<file path="src/rtl/lc3b_branch_predictor_if.sv">
// Fetch/MEM-side bundle for the LC-3b branch predictor: lookup, resolved-update
// and statistics signals. The master is the datapath; the slave is the predictor.
interface lc3b_branch_predictor_if #(
   parameter int WORD_W = 16,
   parameter int STAT_W = 16
);
   logic              lookup_valid;
   logic [WORD_W-1:0] lookup_pc;
   logic              hit;
   logic              predict_taken;
   logic [WORD_W-1:0] predict_target;
   logic              update_valid;
   logic [WORD_W-1:0] update_pc;
   logic              update_taken;
   logic [WORD_W-1:0] update_target;
   logic              update_mispredict;
   logic              invalidate_all;
   logic [STAT_W-1:0] lookup_count;
   logic [STAT_W-1:0] mispredict_count;

   modport master (
      output lookup_valid, lookup_pc, update_valid, update_pc, update_taken,
             update_target, update_mispredict, invalidate_all,
      input  hit, predict_taken, predict_target, lookup_count, mispredict_count
   );

   modport slave (
      input  lookup_valid, lookup_pc, update_valid, update_pc, update_taken,
             update_target, update_mispredict, invalidate_all,
      output hit, predict_taken, predict_target, lookup_count, mispredict_count
   );
endinterface

</file>
<file path="src/rtl/lc3b_branch_predictor.sv">
// Direct-mapped BTB with saturating direction counters. Fetch reads it
// combinationally; MEM writes one resolved outcome per cycle.
module lc3b_branch_predictor #(
   parameter int ENTRIES  = 16,
   parameter int WORD_W   = 16,
   parameter int CTR_BITS = 2,
   parameter int STAT_W   = 16
) (
   input  logic                      clk,
   input  logic                      rst_n,
   lc3b_branch_predictor_if.slave    bp
);
   localparam int IDX   = $clog2(ENTRIES);
   localparam int TAG_W = WORD_W - IDX - 1;
   localparam logic [CTR_BITS-1:0] CTR_WEAK = CTR_BITS'(1) << (CTR_BITS - 1);
   localparam logic [CTR_BITS-1:0] CTR_MAX  = '1;

   logic [ENTRIES-1:0]  r_valid;
   logic [TAG_W-1:0]    r_tag    [ENTRIES];
   logic [WORD_W-1:0]   r_target [ENTRIES];
   logic [CTR_BITS-1:0] r_ctr    [ENTRIES];
   logic [STAT_W-1:0]   r_lookup_count;
   logic [STAT_W-1:0]   r_mispredict_count;

   logic [IDX-1:0]   w_lk_idx;
   logic [TAG_W-1:0] w_lk_tag;
   logic [IDX-1:0]   w_up_idx;
   logic [TAG_W-1:0] w_up_tag;
   logic             w_up_hit;

   assign w_lk_idx = bp.lookup_pc[IDX:1];
   assign w_lk_tag = bp.lookup_pc[WORD_W-1:IDX+1];
   assign w_up_idx = bp.update_pc[IDX:1];
   assign w_up_tag = bp.update_pc[WORD_W-1:IDX+1];
   assign w_up_hit = r_valid[w_up_idx] && (r_tag[w_up_idx] == w_up_tag);

   // Lookup sees only registered state, so a same-cycle update is not bypassed.
   always_comb begin
      // NOTE: every output gets a default first so no path through the block infers a latch.
      bp.hit            = 1'b0;
      bp.predict_taken  = 1'b0;
      bp.predict_target = bp.lookup_pc + WORD_W'(2);
      if (bp.lookup_valid && r_valid[w_lk_idx] && (r_tag[w_lk_idx] == w_lk_tag)) begin
         bp.hit = 1'b1;
         if (r_ctr[w_lk_idx][CTR_BITS-1]) begin
            bp.predict_taken  = 1'b1;
            bp.predict_target = r_target[w_lk_idx];
         end
      end
   end

   always_ff @(posedge clk or negedge rst_n) begin
      if (!rst_n) begin
         r_valid <= '0;
         // NOTE: the entry arrays are cleared on reset on purpose; this keeps them in flops rather than RAM.
         for (int i = 0; i < ENTRIES; i++) begin
            r_tag[i]    <= '0;
            r_target[i] <= '0;
            r_ctr[i]    <= '0;
         end
      end else if (bp.invalidate_all) begin
         r_valid <= '0;
      end else if (bp.update_valid) begin
         if (w_up_hit) begin
            if (bp.update_taken) begin
               // NOTE: non-blocking assignments for all state so every read sees the pre-edge value.
               if (r_ctr[w_up_idx] != CTR_MAX) r_ctr[w_up_idx] <= r_ctr[w_up_idx] + CTR_BITS'(1);
               r_target[w_up_idx] <= bp.update_target;
            end else if (r_ctr[w_up_idx] != '0) begin
               r_ctr[w_up_idx] <= r_ctr[w_up_idx] - CTR_BITS'(1);
            end
         end else if (bp.update_taken) begin
            r_valid[w_up_idx]  <= 1'b1;
            r_tag[w_up_idx]    <= w_up_tag;
            r_target[w_up_idx] <= bp.update_target;
            r_ctr[w_up_idx]    <= CTR_WEAK;
         end
      end
   end

   // Statistics saturate rather than wrap and ignore invalidate_all.
   always_ff @(posedge clk or negedge rst_n) begin
      if (!rst_n) begin
         r_lookup_count     <= '0;
         r_mispredict_count <= '0;
      end else begin
         if (bp.lookup_valid && (r_lookup_count != '1))
            r_lookup_count <= r_lookup_count + STAT_W'(1);
         if (bp.update_valid && bp.update_mispredict && (r_mispredict_count != '1))
            r_mispredict_count <= r_mispredict_count + STAT_W'(1);
      end
   end

   assign bp.lookup_count     = r_lookup_count;
   assign bp.mispredict_count = r_mispredict_count;
endmodule

</file>
<file path="src/flat_wrapper.sv">
// flat-port wrapper written by rule: the top's interface ports become plain ports
module lc3b_branch_predictor_flat 
#(
   parameter int ENTRIES  = 16,
   parameter int WORD_W   = 16,
   parameter int CTR_BITS = 2,
   parameter int STAT_W   = 16
)
  (clk, rst_n, bp_lookup_valid, bp_lookup_pc, bp_update_valid, bp_update_pc, bp_update_taken, bp_update_target, bp_update_mispredict, bp_invalidate_all, bp_hit, bp_predict_taken, bp_predict_target, bp_lookup_count, bp_mispredict_count);
  lc3b_branch_predictor_if #(.WORD_W(WORD_W), .STAT_W(STAT_W)) bp_i ();
  input  logic clk;
  input  logic rst_n;
  input wire logic [$bits(bp_i.lookup_valid)-1:0] bp_lookup_valid;
  input wire logic [$bits(bp_i.lookup_pc)-1:0] bp_lookup_pc;
  input wire logic [$bits(bp_i.update_valid)-1:0] bp_update_valid;
  input wire logic [$bits(bp_i.update_pc)-1:0] bp_update_pc;
  input wire logic [$bits(bp_i.update_taken)-1:0] bp_update_taken;
  input wire logic [$bits(bp_i.update_target)-1:0] bp_update_target;
  input wire logic [$bits(bp_i.update_mispredict)-1:0] bp_update_mispredict;
  input wire logic [$bits(bp_i.invalidate_all)-1:0] bp_invalidate_all;
  output wire logic [$bits(bp_i.hit)-1:0] bp_hit;
  output wire logic [$bits(bp_i.predict_taken)-1:0] bp_predict_taken;
  output wire logic [$bits(bp_i.predict_target)-1:0] bp_predict_target;
  output wire logic [$bits(bp_i.lookup_count)-1:0] bp_lookup_count;
  output wire logic [$bits(bp_i.mispredict_count)-1:0] bp_mispredict_count;
  assign bp_i.lookup_valid = bp_lookup_valid;
  assign bp_i.lookup_pc = bp_lookup_pc;
  assign bp_i.update_valid = bp_update_valid;
  assign bp_i.update_pc = bp_update_pc;
  assign bp_i.update_taken = bp_update_taken;
  assign bp_i.update_target = bp_update_target;
  assign bp_i.update_mispredict = bp_update_mispredict;
  assign bp_i.invalidate_all = bp_invalidate_all;
  assign bp_hit = bp_i.hit;
  assign bp_predict_taken = bp_i.predict_taken;
  assign bp_predict_target = bp_i.predict_target;
  assign bp_lookup_count = bp_i.lookup_count;
  assign bp_mispredict_count = bp_i.mispredict_count;
  lc3b_branch_predictor #(.ENTRIES(ENTRIES), .WORD_W(WORD_W), .CTR_BITS(CTR_BITS), .STAT_W(STAT_W)) u_core (.clk(clk), .rst_n(rst_n), .bp(bp_i));
endmodule
</file>
<file path="config.mk">
export PLATFORM = asap7
export DESIGN_NAME = lc3b_branch_predictor_flat
export DESIGN_NICKNAME = d
export VERILOG_FILES = /design/src/rtl/lc3b_branch_predictor_if.sv /design/src/rtl/lc3b_branch_predictor.sv /design/src/flat_wrapper.sv
export SDC_FILE = /design/constraint.sdc
export NUM_CORES = 1
export LEC_CHECK = 0
export BUFFER_PORTS_ARGS = -buffer_cell BUFx3_ASAP7_75t_R
export CAP_MARGIN = 20
export CORE_UTILIZATION = 45
export CORNER = BC
export CTS_CLUSTER_DIAMETER = 10
export DETAILED_ROUTE_END_ITERATION = 10
export GPL_TIMING_DRIVEN = 0
export SETUP_SLACK_MARGIN = 20.0
export SYNTH_ARGS = -nofsm -noshare
export SYNTH_HDL_FRONTEND = slang
export SYNTH_SLANG_ARGS = --single-unit
</file>
<file path="constraint.sdc">
# times in ps, capacitances in fF
create_clock -name clk -period 935 [get_ports clk]
set_input_delay 93.5 -clock clk [delete_from_list [all_inputs] [get_ports clk]]
set_output_delay 93.5 -clock clk [all_outputs]
set_load 0.5 [all_outputs]
</file>
==> qor.yml, run 1 <==
status: "finished, violations left"
violations: "slew limit"
grt_pass1_vias: 31600
clockBufferDepth: 3
overflow: 0
cp.required_ps: 842
use_m4: 0.0810
syn_inst: 3418
grt_max_degree: 139
top_usage_layer: "M2"
rsz0062_at_grt: "no"
placementRows: 118
ys_types: 40
cpMaxStageDelayCell: "BUFx2"
hold_ws_ps: 21.6
path_class: "in2out"
die_y_um: 34.1
cp_max_fo: 10
fin_setup_tns_ps: 0
dpl_cell_area_um2: 506
cts_buffers: 37
startpoint: "bp_lookup_pc[1]"
slew_headroom: -0.109
critPathCaptureType: "output pin"
finalNonFillerCells: 4390
ys_seq_area_frac: 0.418
cts.clk_slew.worst_paths_ps: 14
r2r_start: "u_core.r_tag[93]$_DFFE_PN0P_"
clockRootBuffer: "BUFx8"
coreArea_um2: 1020
cts.repair.resized: 0
fin_skew_ps: 10.5
worstSetupStartpointType: "input port"
hp-class: "in2async"
ir_drop_v: 0.00288
p_leak_nw: 281
period_needed_ps: 574
syn-cell-area_um2: 465
synth_top_cell_area_share: 0.418
num_antenna_cells: 0
vias: 38300
cts_setup_buffers: 0
dp_cells: 4322
final_cell_mix: "AO21x1, DFFASRHQNx1, TIEHIx1"
syn2layout_area_growth_pct: 12.4
avgSynthCellArea_um2: 0.136
synth-main-ff-cell: "DFFASRHQNx1"
die_w_um: 34.1
ff_latch_area_um2: 194
wire_per_inst_um: 3.77
htree_num_levels: 2
crit_arrival_ps: 480
fillerInstances: 5762
min_period_over_period: 0.614
postCtsHoldBufs: 0
drv_slew: 49
grtUsagem3: 0.312
portBuffers: 93
synth_top_area_cell: "DFFASRHQNx1"
wl_mm: 16.5
ys.warnings.count: 1
multi_input_area_um2: 234
synth.area.top_cells: "DFFASRHQNx1, AO21x1, OA211x2, NOR2x1, NAND2x1"
p_per_area_nw_per_um2: 4730
initial_core_util: 0.455
max_stage_delay_ps: 40
fmax_ghz: 1.74
cts_tree: "done"
synth_seq_cells: 512
io_pins: 105
clk_latency_ps: 79
drive_gt1_frac: 0.266
drtIter0Drc: 1132
dr.pass1.iters: 4
layout_commonest_cell: "AO21x1"
path_common_cell: "BUFx3"
vias_per_cell: 8.73
ant_nets: 0
grt_pass1_wl_mm: 22.5
drv_cap: 0
hpwl_mm: 12.2
stdcell_area_um2: 523
ys_async_sr_fraction: 1.00
drc_errors: 0
gr-usage-all-layers: 0.166
hold_viol_final: 0
place.gp.congestion: 0.677
worst_pin_slew_ps: 355
reg2reg_depth: 12
nNetsFinal: 4120
finalSetupViolCount: 0
path_cells: "BUFx3 -> BUFx2 -> BUFx2 -> OA211x2 -> OA33x2 -> AND3x1 -> AO21x1 -> OR5x1 -> OR5x1 -> BUFx3 -> BUFx3 -> NAND2x1 -> OA21x2 -> BUFx3"
cts_sinks: 512
die_area_um2: 1170
m2_usage: 0.399
==> state kept, by name, summed over array words and instances (netlist names) <==
signal	flops
u_core.r_target	256
u_core.r_tag	176
u_core.r_ctr	32
u_core.bp.lookup_count	16
u_core.bp.mispredict_count	16
u_core.r_valid	16
==> final cells by class <==
cell class / count / share of cell area
well taps: 296 / 0.0165
inverters: 255 / 0.0214
clock buffers: 44 / 0.0237
tie cells: 512 / 0.0429
repair buffers: 97 / 0.0188
multi-input cells: 2331 / 0.448
flip-flops and latches: 512 / 0.371
clock inverters: 24 / 0.00882
plain buffers: 319 / 0.0485
==> report_power, final <==
| group | total, W | internal (W) | switching, W |
|---|---|---|---|
| Combinational | 0.000688 | 0.000344 | 0.000344 |
| Clock | 0.000768 | 0.000399 | 0.000369 |
| Sequential | 0.00102 | 0.000899 | 0.000119 |
| Total | 0.00247 | 0.00164 | 0.000832 |
==> cell usage after synthesis (11+ instances only) <==
cell type	n
AO21x1	529
DFFASRHQNx1	512
NOR2x1	303
NAND2x1	278
OA211x2	259
INVx1	254
BUFx2	253
AND3x1	186
AND2x2	145
OAI21x1	111
OR3x1	91
OA21x2	82
AOI21x1	70
AND4x1	66
BUFx3	48
XNOR2x2	38
OR4x1	32
AO31x2	29
NAND3x1	17
NOR3x1	15
OA31x2	15
BUFx6f	11
OR5x1	11
==> final timing paths <==
check | endpoint | slack (ps)
max | bp_predict_target[9] | 361
min | u_core.r_target[26]$_DFFE_PN0P_ | 22
max reg2reg | u_core.r_tag[41]$_DFFE_PN0P_ | 565
min reg2reg | u_core.r_valid[0]$_DFFE_PN0P_ | 39
min in group clk | u_core.r_target[232]$_DFFE_PN0P_ | 31
max in group asynchronous | u_core.r_tag[90]$_DFFE_PN0P_ | 632
==> critical path: cells and delay by family <==
kind | cells | cell delay [ps]
AND/OR/NAND/NOR | 4 | 104
AO/OA/AOI/OAI | 4 | 109
buffers and inverters | 6 | 153
==> cell families (layout without fill, tap and decap cells) <==
family                 after synthesis  count (layout)  synth area share
XOR/XNOR                            39              39            0.0135
AO/OA/AOI/OAI                     1123            1123             0.259
AND/OR/NAND/NOR                   1169            1169             0.231
other                                1             512         0.0000941
buffers and inverters              574             739            0.0786
flip-flops                         512             512             0.418
==> metal layers <==
metal  wire length [µm]  vias to the layer above  share of wire
M1                    -                    12500              -
M7                    6                        -        0.00036
M2                 5780                    21800           0.35
M5                  447                       16          0.027
M3                 7400                     3584           0.45
M6                    3                        4        0.00018
M4                 2890                      353           0.17
==> per-stage QoR <==
stage | utilization | worst slack, ps | total power [W]
2_1_floorplan | - | 464 | 0.00155
3_3_place_gp | 0.493 | 308 | 0.00172
3_5_place_dp | 0.495 | 371 | 0.00171
4_1_cts | 0.511 | 370 | 0.00246
5_1_grt | 0.511 | 359 | 0.00253
6_report | 0.511 | 361 | 0.00247
(Power assumes the default switching activity.)
==> inputs of run 2 (changes only) <==
- ABC_AREA: default -> 1
- clock period: 935 -> 557 ps (I/O delays scaled with it)
==> qor.yml, run 2 <==
rrSetupSlack_ps: 225
min_period_over_period: 0.836
synth_top_area_cell: "DFFASRHQNx1"
wl_mm: 15.8
gr-usage-all-layers: 0.151
clockBufferDepth: 3
yosys-top-cells-count: "NOR2x1, INVx1, DFFASRHQNx1"
startpoint: "bp_lookup_pc[2]"
synth.area.top_cells: "DFFASRHQNx1, NOR2x1, AO21x1, OAI21x1, OA21x2"
cp_top_family: "simple AND/OR/NAND/NOR gates"
initial_core_util: 0.455
violations: "slew limit"
critPathCaptureType: "output pin"
cts_buffers: 37
ys_async_sr_fraction: 1.00
fin_setup_tns_ps: 0
cts_sinks: 512
nNetsFinal: 4456
drive_gt1_frac: 0.188
die_area_um2: 1220
clockRootBuffer: "BUFx8"
cp_max_fo: 10
drc_errors: 0
dp_cells: 4640
syn2layout_area_growth_pct: 12.2
fin_skew_ps: 11.2
finalSetupViolCount: 0
syn_inst: 3737
ant_nets: 0
post-synth-top-count-cell: "NOR2x1"
drv_slew: 12
cp_num_buf_inv: 6
post-route-util: 0.510
cts_tree: "done"
largestRegisters: "u_core.r_target (256), u_core.r_tag (176), u_core.r_ctr (32)"
p_per_area_nw_per_um2: 7540
synth_seq_cells: 512
cpMaxStageDelayCell: "NOR2x1"
path_class: "in2out"
overflow: 0
largest_register_ffs: 256
rsz0062_at_grt: "no"
ys.warnings.count: 1
grt_pass1_vias: 31200
r2r_start: "u_core.r_tag[136]$_DFFE_PN0P_"
ys_types: 46
hold_viol_final: 0
htree_num_levels: 2
drtIter0Drc: 819
synth_top_cell_area_share: 0.397
coreArea_um2: 1080
synth-main-ff-cell: "DFFASRHQNx1"
grt_pass1_wl_mm: 21.8
grt_max_degree: 140
place.gp.congestion: 0.631
worst_pin_slew_ps: 323
io_pins: 105
regMostFlops: "u_core.r_target"
dr.pass1.iters: 5
crit_arrival_ps: 410
vias_per_cell: 7.94
vias: 37600
ys_seq_area_frac: 0.397
wire_per_inst_um: 3.33
hold_start: "bp_update_target[1]"
die_y_um: 35.0
slew_headroom: -0.00961
status: "finished, violations left"
hp-class: "in2reg"
p_leak_nw: 272
cts.clk_slew.worst_paths_ps: 14
clk_latency_ps: 81
die_w_um: 35.0
layout_commonest_cell: "NOR2x1"
period_needed_ps: 466
drv_cap: 0
fillerInstances: 6032
cp.required_ps: 501
cts.repair.resized: 0
max_stage_delay_ps: 35
hpwl_mm: 11.4
placementRows: 121
portBuffers: 85
ir_drop_v: 0.00305
avgSynthCellArea_um2: 0.131
worstSetupStartpointType: "input port"
path_cells: "BUFx6f -> INVx2 -> NOR2x1 -> BUFx3 -> AO21x1 -> AO21x1 -> OAI21x1 -> NOR2x1 -> OAI21x1 -> NOR2x1 -> AND2x2 -> NAND2x1 -> INVx1 -> NAND2x2 -> BUFx6f -> OAI21x1 -> NAND2x1 -> BUFx3"
syn-cell-area_um2: 489
final_cell_mix: "NOR2x1, INVx1, DFFASRHQNx1, TIEHIx1, AO21x1"
num_antenna_cells: 0
finalNonFillerCells: 4732
fmax_ghz: 2.15
[run 2: through the flow]
step                setup WS (ps)  hold WS (ps)  cell area, µm²  total power (W)
floorplan                     191          35.9             512          0.00261
global placement            -35.8          37.7             528          0.00287
detailed placement            100          37.7             530          0.00286
CTS                          99.8          1.03             548          0.00412
global route                 82.1          1.13             549          0.00424
finish                       91.1          4.96             549          0.00414
[run 2: worst min-delay path, stage by stage]
cell and delay, ps:
BUFx2 11, BUFx3 13, OA21x2 16
[run 2: where the power goes]
part	internal, W	switching, W	total, W	leakage (nW)
combinational	0.000544	0.000701	0.00125	199
clock	0.000652	0.000627	0.00128	14.6
sequential	0.00142	0.000194	0.00161	58.1
[run 2: routing by layer]
layer	vias to the layer above	routed length (µm)	share of wire	global-route usage
M7	-	0	0	0
M6	0	0	0	0
M5	0	521	0.033	0.0331
M4	275	1610	0.10	0.0350
M3	2604	7980	0.51	0.323
M2	21900	5670	0.36	0.347
M1	12800	-	-	-
[run 2: cells by family (layout without fill, tap and decap cells)]
group | Yosys count | after routing | synth area share
compound gates | 1240 | 1240 | 0.268
simple gates | 1143 | 1143 | 0.222
flops | 512 | 512 | 0.397
buf+inv | 800 | 981 | 0.0997
xor+xnor | 41 | 41 | 0.0134
other cells | 1 | 512 | 0.0000894
[run 2: final cells by class]
type,instances,area [µm²],area share
tap,303,8.84,0.0161
buffer,266,25.0,0.0455
clock buffer,45,12.1,0.0220
inverter,534,23.8,0.0434
multi-input combinational,2424,246,0.449
timing repair buffer,114,11.5,0.0210
clock inverter,22,4.80,0.00874
tie,512,22.4,0.0408
sequential,512,194,0.354
[run 2: final timing paths]
kind                            cells past startpoint                                endpoint
max in group asynchronous                           5        u_core.r_target[120]$_DFFE_PN0P_
worst max register to register                     13            u_core.r_tag[58]$_DFFE_PN0P_
worst min register to register                      1  u_core.bp.lookup_count[15]$_DFFE_PN0P_
worst max-delay path                               18                   bp_predict_target[12]
min in group asynchronous                           3            u_core.r_tag[12]$_DFFE_PN0P_
worst min-delay path                                3        u_core.r_target[177]$_DFFE_PN0P_
[run 2: what timing repair did]
| item | in CTS | in global routing |
|---|---|---|
| hold endpoints to repair | 94 | 0 |
| setup buffers | 0 | 0 |
| hold buffers | 23 | 0 |
==> inputs of run 3 (changes only) <==
- clock period: 557 -> 480 ps (I/O delays scaled with it)
==> qor.yml, run 3 (synthesis gave the netlist of run 2 again) <==
status: "completed"
ir_drop_v: 0.00353
num_antenna_cells: 0
slew_headroom: 0.105
max_stage_delay_ps: 36
cpMaxStageDelayCell: "NOR2x1"
drv_cap: 0
wire_per_inst_um: 3.34
fin_skew_ps: 11.3
fillerInstances: 6032
rrSetupSlack_ps: 146
hpwl_mm: 11.4
critPathCaptureType: "output pin"
drive_gt1_frac: 0.190
p_switching_w: 0.00177
crit_arrival_ps: 404
setup_slack_ps: 28.2
overflow: 0
hold_viol_final: 0
path_cells: "BUFx6f -> INVx2 -> NOR2x1 -> BUFx3 -> AO21x1 -> AO21x1 -> OAI21x1 -> NOR2x1 -> OAI21x1 -> NOR2x1 -> AND2x2 -> NAND2x1 -> INVx1 -> NAND2x2 -> BUFx6f -> OAI21x1 -> NAND2x1 -> BUFx3"
timing.rr.end: "u_core.r_ctr[22]$_DFFE_PN0P_"
die_w_um: 35.0
largest_register_ffs: 256
cts.clk_slew.worst_paths_ps: 16
period_needed_ps: 452
hold_path_depth: 3
pwr-share-comb: 0.301
drtIter0Drc: 767
pre_cts_slack_ps: 38.4
hold_ws_ps: 6.61
clockRootBuffer: "BUFx8"
dpl_cell_area_um2: 530
wl_mm: 15.8
die_area_um2: 1220
io_pins: 105
min_period_over_period: 0.941
m2_usage: 0.348
hp-class: "in2reg"
ant_nets: 0
fmax_ghz: 2.21
vias_per_cell: 7.98
p_seq_frac: 0.389
power.internal_w: 0.00304
worst_pin_slew_ps: 286
grtUsagem3: 0.325
hold_start: "bp_update_pc[11]"
die_y_um: 35.0
regMostFlops: "u_core.r_target"
rsz0062_at_grt: "no"
clk_latency_ps: 81
placementRows: 121
use_m4: 0.0349
p_leak_nw: 272
p_total_w: 0.00481
grt_pass1_vias: 31300
finalSetupViolCount: 0
fin_setup_tns_ps: 0
dr.pass1.iters: 4
portBuffers: 85
top_usage_layer: "M2"
htree_num_levels: 2
cp.required_ps: 432
cts_sinks: 512
grt_pass1_wl_mm: 21.8
r2r_start: "u_core.r_tag[136]$_DFFE_PN0P_"
grt_max_degree: 140
clockBufferDepth: 3
p_per_area_nw_per_um2: 8740
cts_buffers: 37
layout_commonest_cell: "NOR2x1"
largestRegisters: "u_core.r_target (256), u_core.r_tag (176), u_core.r_ctr (32)"
nNetsFinal: 4467
drv_slew: 0
drc_errors: 0
syn2layout_area_growth_pct: 12.3
worstSetupStartpointType: "input port"
swShare: 0.368
reg2reg_depth: 15
initial_core_util: 0.455
final_cell_mix: "NOR2x1, INVx1, DFFASRHQNx1, TIEHIx1, AO21x1"
gr-usage-all-layers: 0.152
cts_tree: "done"
hold_end: "u_core.r_tag[171]$_DFFE_PN0P_"
cp_max_fo: 10
cts.repair.resized: 0
coreArea_um2: 1080
stdcell_area_um2: 550
path_class: "in2out"
vias: 37900
cts_setup_buffers: 0
p_clk_frac: 0.309
postCtsHoldBufs: 34
place.gp.congestion: 0.631
## run 3: cell types whose count changed in the layout (fill, tap and decap cells not counted), sizes merged
cell,delta
BUF,+11
## run 3: worst max-delay path: cells and delay by family
family / cells / cell delay [ps]
AOI/OAI and AO/OA: 5 / 82
buffers and inverters: 6 / 118
and+or+nand+nor: 7 / 129
## run 3: how the worst max path moves through the flow
stage,startpoint,end,slack (ps),depth (start not counted)
after floorplan,bp_lookup_pc[1],bp_predict_target[10],129,16
after global placement,rst_n,u_core.r_target[114]$_DFFE_PN0P_,-105,1
after detailed placement,bp_lookup_pc[2],bp_predict_target[5],38,17
after CTS,bp_lookup_pc[2],bp_predict_target[5],38,17
after global routing,bp_lookup_pc[2],bp_predict_target[12],20,18
final,bp_lookup_pc[2],bp_predict_target[12],28,18
## run 3: through the flow
stage	util	std cells
after floorplan	-	4248
after global placement	0.491	4636
after detailed placement	0.492	4640
after CTS	0.510	4741
after global routing	0.511	4743
final	0.511	4743
## run 3: routing by layer
layer / wire [µm] / part of all wire / vias up
M7: 0 / 0 / -
M3: 8020 / 0.51 / 2702
M5: 529 / 0.033 / 2
M2: 5680 / 0.36 / 22000
M1: - / - / 12800
M4: 1610 / 0.10 / 284
M6: 0 / 0 / 0
## run 3: layout make-up
| class | instances | area [µm²] | area share |
|---|---|---|---|
| multi-input cells | 2424 | 246 | 0.448 |
| flip-flops and latches | 512 | 194 | 0.353 |
| plain buffers | 266 | 25.0 | 0.0454 |
| inverters | 534 | 23.8 | 0.0434 |
| tie cells | 512 | 22.4 | 0.0407 |
| repair buffers | 125 | 12.3 | 0.0224 |
| clock buffers | 45 | 12.1 | 0.0220 |
| well taps | 303 | 8.84 | 0.0161 |
| clock inverters | 22 | 4.80 | 0.00873 |
## run 3: power groups by stage
stage / logic [W] / clock network (W) / registers (W)
6_report: 0.00145 / 0.00149 / 0.00187
5_1_grt: 0.00150 / 0.00154 / 0.00188
4_1_cts: 0.00143 / 0.00149 / 0.00187
3_5_place_dp: 0.00142 / 0 / 0.00189
3_3_place_gp: 0.00141 / 0 / 0.00192
2_1_floorplan: 0.00116 / 0 / 0.00187
